[src/rtl/motor_mode_sequencer.sv]
// Motor mode sequencer.
// Sequences the operating mode (IDLE/AUTO/MANUAL), the manual heat/cool
// direction with a forced dead time on reversal, the AUTO fan level derived
// from temperature, and an obstacle stop with a clear-reading hold-off.
// Every output comes straight from a register, so an input sampled on one
// rising edge shows up on the outputs right after that same edge.
module motor_mode_sequencer #(
    parameter int unsigned DEAD_TIME = 100,  // forced-stop cycles on heat<->cool reversal (expected >= 1)
    parameter int unsigned OBST_CM   = 5,    // obstacle when distance <= OBST_CM
    parameter int unsigned OBST_HOLD = 50,   // consecutive clear cycles before resuming
    parameter int unsigned T1        = 24,
    parameter int unsigned T2        = 27,
    parameter int unsigned T3        = 30
) (
    input  logic       clk,
    input  logic       reset,           // synchronous, active-low
    input  logic       btn_mode,
    input  logic       btn_hc,
    input  logic [7:0] temp,
    input  logic [9:0] distance,
    output logic [1:0] mode,
    output logic [1:0] heat_cool_stop,
    output logic [1:0] level,
    output logic       obstacle,
    output logic       busy
);

    // Operating modes (also the encoding driven on the mode output)
    localparam logic [1:0] MODE_IDLE   = 2'b00;
    localparam logic [1:0] MODE_AUTO   = 2'b01;
    localparam logic [1:0] MODE_MANUAL = 2'b10;

    // Direction states; HEAT/COOL/STOP double as the heat_cool_stop codes
    // and as the encoding of the stored request and the last driven direction
    // (STOP there meaning "no direction driven yet").
    localparam logic [1:0] DIR_HEAT = 2'd0;
    localparam logic [1:0] DIR_COOL = 2'd1;
    localparam logic [1:0] DIR_STOP = 2'd2;
    localparam logic [1:0] DIR_DEAD = 2'd3;

    // Counter widths cover the parameter values so saturation never wraps
    localparam int DEAD_W = (DEAD_TIME < 1) ? 1 : $clog2(DEAD_TIME + 1);
    localparam int HOLD_W = (OBST_HOLD < 1) ? 1 : $clog2(OBST_HOLD + 1);
    localparam logic [DEAD_W-1:0] DEAD_MAX = DEAD_W'(DEAD_TIME);
    localparam logic [HOLD_W-1:0] HOLD_MAX = HOLD_W'(OBST_HOLD);

    // Thresholds narrowed to the input widths for clean comparisons
    localparam logic [9:0] OBST_CM_C = 10'(OBST_CM);
    localparam logic [7:0] T1_C      = 8'(T1);
    localparam logic [7:0] T2_C      = 8'(T2);
    localparam logic [7:0] T3_C      = 8'(T3);

    // State registers
    logic [1:0]        mode_q,     mode_d;
    logic [1:0]        dir_q,      dir_d;
    logic [1:0]        req_q,      req_d;
    logic [1:0]        last_q,     last_d;
    logic [DEAD_W-1:0] dead_cnt_q, dead_cnt_d;
    logic              obst_q,     obst_d;
    logic [HOLD_W-1:0] hold_cnt_q, hold_cnt_d;

    // Output registers
    logic [1:0]        hcs_q,      hcs_d;
    logic [1:0]        level_q,    level_d;
    logic              busy_q,     busy_d;

    // Helpers
    logic              hc_evt;
    logic              near;
    logic              hold_done;
    logic              mode_switch;
    logic [DEAD_W-1:0] dead_inc;
    logic [HOLD_W-1:0] hold_inc;

    // Manual request sequence HEAT -> COOL -> STOP -> HEAT
    function automatic logic [1:0] step_req(input logic [1:0] r);
        case (r)
            DIR_HEAT: return DIR_COOL;
            DIR_COOL: return DIR_STOP;
            default:  return DIR_HEAT;
        endcase
    endfunction

    // AUTO fan level from temperature bands
    function automatic logic [1:0] temp_level(input logic [7:0] t);
        if (t >= T3_C) begin
            return 2'd3;
        end else if (t >= T2_C) begin
            return 2'd2;
        end else if (t >= T1_C) begin
            return 2'd1;
        end else begin
            return 2'd0;
        end
    endfunction

    // Next-state logic: mode, obstacle hold-off, direction FSM and outputs
    always_comb begin
        // Mode stepping; btn_mode wins over a simultaneous btn_hc
        mode_d = mode_q;
        if (btn_mode) begin
            case (mode_q)
                MODE_IDLE: mode_d = MODE_AUTO;
                MODE_AUTO: mode_d = MODE_MANUAL;
                default:   mode_d = MODE_IDLE;
            endcase
        end
        hc_evt      = btn_hc && !btn_mode && (mode_q == MODE_MANUAL);
        mode_switch = (mode_d != mode_q) &&
                      ((mode_q == MODE_MANUAL) || (mode_d == MODE_MANUAL));

        // Obstacle: any near reading (re)arms it, a run of clear readings releases it
        near      = (distance <= OBST_CM_C);
        hold_inc  = (hold_cnt_q == HOLD_MAX) ? hold_cnt_q : hold_cnt_q + 1'b1;
        obst_d    = obst_q;
        hold_cnt_d = hold_cnt_q;
        hold_done = 1'b0;
        if (mode_d == MODE_IDLE) begin
            obst_d     = 1'b0;
            hold_cnt_d = '0;
        end else if (near) begin
            obst_d     = 1'b1;
            hold_cnt_d = '0;
        end else if (obst_q) begin
            if (hold_inc >= HOLD_MAX) begin
                obst_d     = 1'b0;
                hold_cnt_d = '0;
                hold_done  = 1'b1;
            end else begin
                hold_cnt_d = hold_inc;
            end
        end

        // Direction FSM, live only while staying in MANUAL
        dead_inc   = (dead_cnt_q == DEAD_MAX) ? dead_cnt_q : dead_cnt_q + 1'b1;
        req_d      = req_q;
        dir_d      = dir_q;
        dead_cnt_d = dead_cnt_q;
        last_d     = last_q;
        if (mode_switch || (mode_q != MODE_MANUAL)) begin
            // Entering or leaving MANUAL (or not in it): everything back to STOP
            req_d      = DIR_STOP;
            dir_d      = DIR_STOP;
            dead_cnt_d = '0;
            if (mode_switch) begin
                last_d = DIR_STOP;
            end
        end else begin
            if (hc_evt) begin
                req_d = step_req(req_q);
            end
            if (obst_d) begin
                // Held stopped; requests keep being recorded for the resume
                dir_d      = DIR_STOP;
                dead_cnt_d = '0;
            end else if (hold_done) begin
                // Resume from the stored request; reversing the last driven
                // direction still has to wait out the dead time
                dead_cnt_d = '0;
                if (req_d == DIR_STOP) begin
                    dir_d = DIR_STOP;
                end else if ((last_q != DIR_STOP) && (last_q != req_d)) begin
                    dir_d = DIR_DEAD;
                end else begin
                    dir_d = req_d;
                end
            end else if (dir_q == DIR_DEAD) begin
                // btn_hc only moves the target; a STOP target ends the wait
                if (req_d == DIR_STOP) begin
                    dir_d      = DIR_STOP;
                    dead_cnt_d = '0;
                end else if (dead_inc >= DEAD_MAX) begin
                    dir_d      = req_d;
                    dead_cnt_d = '0;
                end else begin
                    dead_cnt_d = dead_inc;
                end
            end else if (hc_evt) begin
                if ((dir_q == DIR_HEAT) && (req_d == DIR_COOL)) begin
                    dir_d      = DIR_DEAD;
                    dead_cnt_d = '0;
                end else begin
                    dir_d = req_d;
                end
            end
        end
        if ((dir_d == DIR_HEAT) || (dir_d == DIR_COOL)) begin
            last_d = dir_d;
        end

        // Output values registered alongside the state
        hcs_d   = ((dir_d == DIR_HEAT) || (dir_d == DIR_COOL)) ? dir_d : DIR_STOP;
        busy_d  = (dir_d == DIR_DEAD);
        level_d = ((mode_d == MODE_AUTO) && !obst_d) ? temp_level(temp) : 2'd0;
    end

    // State and output registers with synchronous active-low reset
    always_ff @(posedge clk) begin
        if (!reset) begin
            mode_q     <= MODE_IDLE;
            dir_q      <= DIR_STOP;
            req_q      <= DIR_STOP;
            last_q     <= DIR_STOP;
            dead_cnt_q <= '0;
            obst_q     <= 1'b0;
            hold_cnt_q <= '0;
            hcs_q      <= DIR_STOP;
            level_q    <= 2'd0;
            busy_q     <= 1'b0;
        end else begin
            mode_q     <= mode_d;
            dir_q      <= dir_d;
            req_q      <= req_d;
            last_q     <= last_d;
            dead_cnt_q <= dead_cnt_d;
            obst_q     <= obst_d;
            hold_cnt_q <= hold_cnt_d;
            hcs_q      <= hcs_d;
            level_q    <= level_d;
            busy_q     <= busy_d;
        end
    end

    assign mode           = mode_q;
    assign heat_cool_stop = hcs_q;
    assign level          = level_q;
    assign obstacle       = obst_q;
    assign busy           = busy_q;

endmodule

[config.mk]
export PLATFORM = ihp-sg13g2
export DESIGN_NAME = motor_mode_sequencer
export DESIGN_NICKNAME = d
export VERILOG_FILES = /design/src/rtl/motor_mode_sequencer.sv
export SDC_FILE = /design/constraint.sdc
export NUM_CORES = 1
export LEC_CHECK = 0
export BUFFER_PORTS_ARGS = -buffer_cell sg13g2_buf_4
export CORE_MARGIN = 25
export CORE_UTILIZATION = 51
export CTS_CLUSTER_SIZE = 5
export DETAILED_ROUTE_END_ITERATION = 6
export HOLD_SLACK_MARGIN = 0.05
export PLACE_DENSITY = 0.78
export REMOVE_ABC_BUFFERS = 1
export SLEW_MARGIN = 0
export SYNTH_ARGS = -nofsm -noshare
export SYNTH_HDL_FRONTEND = slang
export SYNTH_SLANG_ARGS = --single-unit
[constraint.sdc]
create_clock -name clk -period 1.5 [get_ports clk]
set_input_delay 0.15 -clock clk [delete_from_list [all_inputs] [get_ports clk]]
set_output_delay 0.15 -clock clk [all_outputs]
set_load 0.03 [all_outputs]
==> impl_metrics.json, run 1 <==
{
  "status": "finished, final reports clean",
  "htreeDepth": 2,
  "clk_pin_slew_ps": 50,
  "syn2layout_area_growth_pct": 26.92,
  "tightest_slew_ps": 285.2,
  "seq_area_frac_synth": 0.4554,
  "synth.distinct_cells": 28,
  "cts_hold_buf": 0,
  "numCtsBuffers": 5,
  "synth_ff_type": "dfrbpq_1",
  "fin_nets": 290,
  "power_leakage_nw": 125.6,
  "first_pass_iters": 4,
  "critical_path_class": "reg2reg",
  "dp_hpwl_mm": 4.125,
  "hold_path.class": "in2reg",
  "core-area_um2": 5378,
  "antenna_found_initial": 0,
  "viasPerCell": 5.547,
  "track_usage": 0.04777,
  "gp_congestion": 0.5229,
  "ff2ff_path_depth": 8,
  "yosysTopAreaCellShare": 0.4554,
  "cts.sinks": 27,
  "synth_warnings": 1,
  "fanout_violations": 0,
  "grt_pass1_wl_mm": 8.647,
  "placedInstanceArea_um2": 3578,
  "io_pins": 30,
  "power_mw": 1.341,
  "io_buffers": 28,
  "wl_metal3_mm": 2.383,
  "hold_depth": 2,
  "synthTopCellsByArea": "dfrbpq_1, a21oi_1, nand2_1, nor2_1, nor3_1",
  "setup.worst_path.end_class": "register",
  "synthCells": 195,
  "drc_errors": 0,
  "critPathMaxFanout": 6,
  "rsz0062_at_grt": "no",
  "grt_max_degree": 9,
  "wl_metal2_mm": 2.767,
  "n_tap_cell": 0,
  "synth_top_area_cell": "dfrbpq_1",
  "setup_viol": 0,
  "maxCapViolations": 0,
  "cts_tree": "built",
  "antenna_cells": 0,
  "fillers": 264,
  "ys_seq_elements": 27,
  "globalRouteOverflowTotal": 0,
  "core.rowCount": 19,
  "start_util": 0.5401,
  "seq_area_um2": 1325,
  "grt_pass1_vias": 1504,
  "skew_ps": 7.781,
  "ir_drop_mv": 2.854,
  "syn_area_um2": 2905,
  "wl_metal4_um": 80,
  "cts_root_buf": "buf_4",
  "start_kind": "register",
  "routed_wl_mm": 5.232,
  "ant_nets": 0,
  "finalMaxSlewViolations": 0,
  "via_count": 1481,
  "final_util": 0.6856,
  "wl_per_cell_um": 19.60,
  "whs_ps": 118.0,
  "insertion_delay_ps": 200,
  "crit_arrival_ps": 1460,
  "p_per_area_nw_per_um2": 363.8,
  "drive_above_1_share": 0.1610,
  "fin_crit_ps": 1383,
  "die_w_um": 125.5,
  "setup_tns_ps": 0,
  "clockBufferDepth": 2,
  "die_h_um": 125.5,
  "period_share": 0.9221,
  "fmax_mhz": 723.0,
  "drtIter0Drc": 86,
  "dieArea_um2": 15740,
  "finalInstanceArea_um2": 3687,
  "hold_viol_final": 0,
  "syn_area_per_cell_um2": 14.90,
  "multi_input_area_um2": 1482,
  "slew_headroom": 0.8863,
  "required_ps": 1570
}
==> layout make-up <==
type / count / area share
tie: 27 / 0.05315
clock inverter: 1 / 0.001476
inverter: 14 / 0.02067
timing repair buffer: 44 / 0.1437
clock buffer: 5 / 0.01969
multi-input combinational: 149 / 0.4021
sequential: 27 / 0.3593
==> synth_stat cells (5+ instances only) <==
master     n
a21oi_1   23
a21o_1     5
inv_1     14
nand2_1   20
nor3_1    11
a22oi_1    6
dfrbpq_1  27
and3_1     5
nand3_1    7
and4_1     5
and2_1     5
o21ai_1   10
nand4_1    7
nor2_1    17
==> logic make-up after synthesis <==
kind of cell | count (synthesis) | synth area share
multiplexers | 2 | 0.01249
buffers and inverters | 18 | 0.03748
AND/OR/NAND/NOR | 97 | 0.3148
XOR/XNOR | 2 | 0.009995
flip-flops | 27 | 0.4554
AO/OA/AOI/OAI | 48 | 0.1673
other | 1 | 0.002499
==> metrics by stage <==
stage / instances / setup WS [ps]
3_3_place_gp: 260 / 107.8
6_report: 267 / 116.9
5_1_grt: 267 / 10.19
4_1_cts: 266 / 80.90
2_1_floorplan: 217 / -104.6
3_5_place_dp: 260 / 101.8
==> critical path: stages, from the launching register on <==
cell and delay [ps]:
dfrbpq_1 230, or4_1 130, nand4_1 110, buf_2 120, nor2_1 90, a22oi_1 110
a221oi_1 170, buf_2 140, mux2_1 170
==> timing repair <==
action	CTS	global route
resized for setup	0	6
hold endpoints to repair	0	0
setup buffers	0	1
endpoints found under the setup margin	0	9
==> power breakdown <==
| group | internal, mW | total [mW] | switching, mW |
|---|---|---|---|
| sequential | 0.964 | 0.969 | 0.00448 |
| clock | 0.125 | 0.277 | 0.151 |
| combinational | 0.0491 | 0.0954 | 0.0463 |
| total | 1.14 | 1.34 | 0.202 |
==> registers in the layout, summed over array words and instances, names as in the netlist <==
register	flops
last_q	2
mode	2
level	2
busy	1
obstacle	1
req_q	2
dir_q	2
heat_cool_stop	2
hold_cnt_q	6
dead_cnt_q	7
==> worst paths after layout <==
path / startpoint / end / slack (ps)
min: reset / heat_cool_stop[1]$_SDFF_PN1_ / 120
max reg2reg: hold_cnt_q[3]$_SDFFE_PP0P_ / last_q[0]$_SDFFE_PN0P_ / 120
max: hold_cnt_q[3]$_SDFFE_PP0P_ / last_q[0]$_SDFFE_PN0P_ / 120
min reg2reg: last_q[1]$_SDFFE_PN1P_ / last_q[1]$_SDFFE_PN1P_ / 320
==> metal layers <==
| metal | track usage | vias to the layer above | part of all wire |
|---|---|---|---|
| Metal1 | - | 840 | - |
| Metal2 | 0.1180 | 623 | 0.53 |
| Metal3 | 0.07760 | 18 | 0.46 |
| Metal4 | 0 | 0 | 0.015 |
| Metal5 | 0 | - | 0 |
==> cell usage in the layout, fill, tap and decap left out <==
master    count
a21o_1        5
a21oi_1      22
a21oi_2       1
a221oi_1      4
a22oi_1       6
and2_1        5
and3_1        5
and3_2        1
and4_1        5
buf_1        12
buf_2         4
buf_4        33
dfrbpq_1     26
dfrbpq_2      1
inv_1        15
mux2_1        2
nand2_1      20
nand2b_1      3
nand3_1       7
nand3b_1      4
nand4_1       7
nor2_1       17
nor2_2        1
nor2b_1       3
nor2b_2       1
nor3_1       10
nor3_2        1
nor4_1        2
o21ai_1      10
or3_1         4
or4_1         1
tiehi        27
xor2_1        2
(Power assumes the default switching activity.)
==> run 2: changes to the inputs <==
- CORE_ASPECT_RATIO: unset -> 0.9
==> impl_metrics.json, run 2 (synthesized netlist as in run 1, its figures left out) <==
{
  "viasPerCell": 5.564,
  "required_ps": 1580,
  "tightest_slew_ps": 282.2,
  "clk_pin_slew_ps": 50,
  "drc_errors": 0,
  "cts_tree": "built",
  "drtIter0Drc": 86,
  "cts_root_buf": "buf_4",
  "most-common-layout-cells": "buf_4, dfrbpq_1, tiehi, a21oi_1, nand2_1",
  "critical_path_class": "reg2reg",
  "fillers": 285,
  "numCtsBuffers": 5,
  "wl_per_cell_um": 19.65,
  "cts.sinks": 27,
  "cts_hold_buf": 0,
  "antenna_found_initial": 0,
  "n_tap_cell": 0,
  "grt_pass1_vias": 1548,
  "dieArea_um2": 15750,
  "start_util": 0.5423,
  "io_pins": 30,
  "finalMaxSlewViolations": 0,
  "wl_metal3_mm": 2.445,
  "wl_metal2_mm": 2.712,
  "ant_nets": 0,
  "via_count": 1480,
  "grt_pass1_wl_mm": 8.913,
  "top_regs": "dead_cnt_q: 7 flops, hold_cnt_q: 6 flops",
  "largest_reg_flops": 7,
  "core.rowCount": 18,
  "core-area_um2": 5356,
  "fin_nets": 289,
  "p_per_area_nw_per_um2": 365.1,
  "first_pass_iters": 4,
  "setup_viol": 0,
  "die_h_um": 121.6,
  "hold_path.class": "in2reg",
  "globalRouteOverflowTotal": 0,
  "layout_commonest_cell": "buf_4",
  "hold_viol_final": 0,
  "die_w_um": 129.6,
  "power_leakage_nw": 120.8,
  "setup.worst_path.end_class": "register",
  "top_register": "dead_cnt_q",
  "slew_headroom": 0.8875,
  "ir_drop_mv": 2.390,
  "drive_above_1_share": 0.1466,
  "critPathMaxFanout": 6,
  "routed_wl_mm": 5.226,
  "setup_ws_ps": 164.4,
  "track_usage": 0.05048,
  "io_buffers": 28,
  "start_kind": "register",
  "antenna_cells": 0,
  "fin_crit_ps": 1336,
  "final_util": 0.6853,
  "syn2layout_area_growth_pct": 26.36,
  "dp.cells": 259,
  "status": "finished, final reports clean",
  "crit_arrival_ps": 1420,
  "fanout_violations": 0,
  "gp_congestion": 0.5062,
  "skew_ps": 5.292,
  "stdcell_count": 266,
  "setup_tns_ps": 0,
  "fmax_mhz": 748.7,
  "placedInstanceArea_um2": 3571,
  "insertion_delay_ps": 200,
  "wl_metal4_um": 68,
  "maxCapViolations": 0,
  "clockBufferDepth": 2,
  "dp_hpwl_mm": 4.218,
  "finalInstanceArea_um2": 3671,
  "period_share": 0.8904,
  "grt_max_degree": 9,
  "htreeDepth": 2,
  "dp_slack_ps": 98.60
}
run 2: cell count changes in the layout (fill, tap and decap cells not counted), sizes merged:
cell,delta
buf,-1
run 2: final cells by class:
class | count | area, µm² | share of cell area
Clock buffer | 5 | 72.58 | 0.01977
Inverter | 14 | 76.20 | 0.02076
Timing Repair Buffer | 43 | 518.9 | 0.1414
Tie cell | 27 | 196.0 | 0.05339
Clock inverter | 1 | 5.443 | 0.001483
Sequential cell | 27 | 1323 | 0.3604
Multi-Input combinational cell | 149 | 1479 | 0.4029
run 2: worst paths after layout:
path                               start                           end  slack, ps  cells past startpoint
setup / recovery      mode[1]$_SDFF_PN0_        last_q[0]$_SDFFE_PN0P_        160                      8
hold / removal                     reset  heat_cool_stop[1]$_SDFF_PN1_        120                      2
setup reg to reg      mode[1]$_SDFF_PN0_        last_q[0]$_SDFFE_PN0P_        160                      8
hold reg to reg   last_q[1]$_SDFFE_PN1P_        last_q[1]$_SDFFE_PN1P_        310                      2
run 2: stage by stage:
stage          hold slack, ps  power (mW)
6_report                116.1       1.340
5_1_grt                 104.3       1.385
3_3_place_gp            287.7       1.075
4_1_cts                 107.6       1.352
2_1_floorplan           214.3       1.025
3_5_place_dp            306.3       1.077
run 2: power breakdown:
group          internal, mW  switching, mW
combinational        0.0481         0.0482
clock                 0.125          0.151
sequential            0.964        0.00301
run 2: layer usage:
metal	global-route usage	share of wire	up-vias
Metal4	0	0.013	0
Metal1	-	-	838
Metal5	0	0	-
Metal2	0.1260	0.52	626
Metal3	0.08109	0.47	16
run 2: worst max-delay path: stages, from the launching register on:
cell and delay (ps):
dfrbpq_1 200, nor2b_1 140, buf_1 120, a21oi_1 90, o21ai_1 110, nand3b_1 120, a221oi_1 140, buf_2 140
mux2_1 160
run 2: timing repair:
action	CTS	global route
setup endpoints to repair	0	4
resized for setup	0	3
setup buffers	0	1
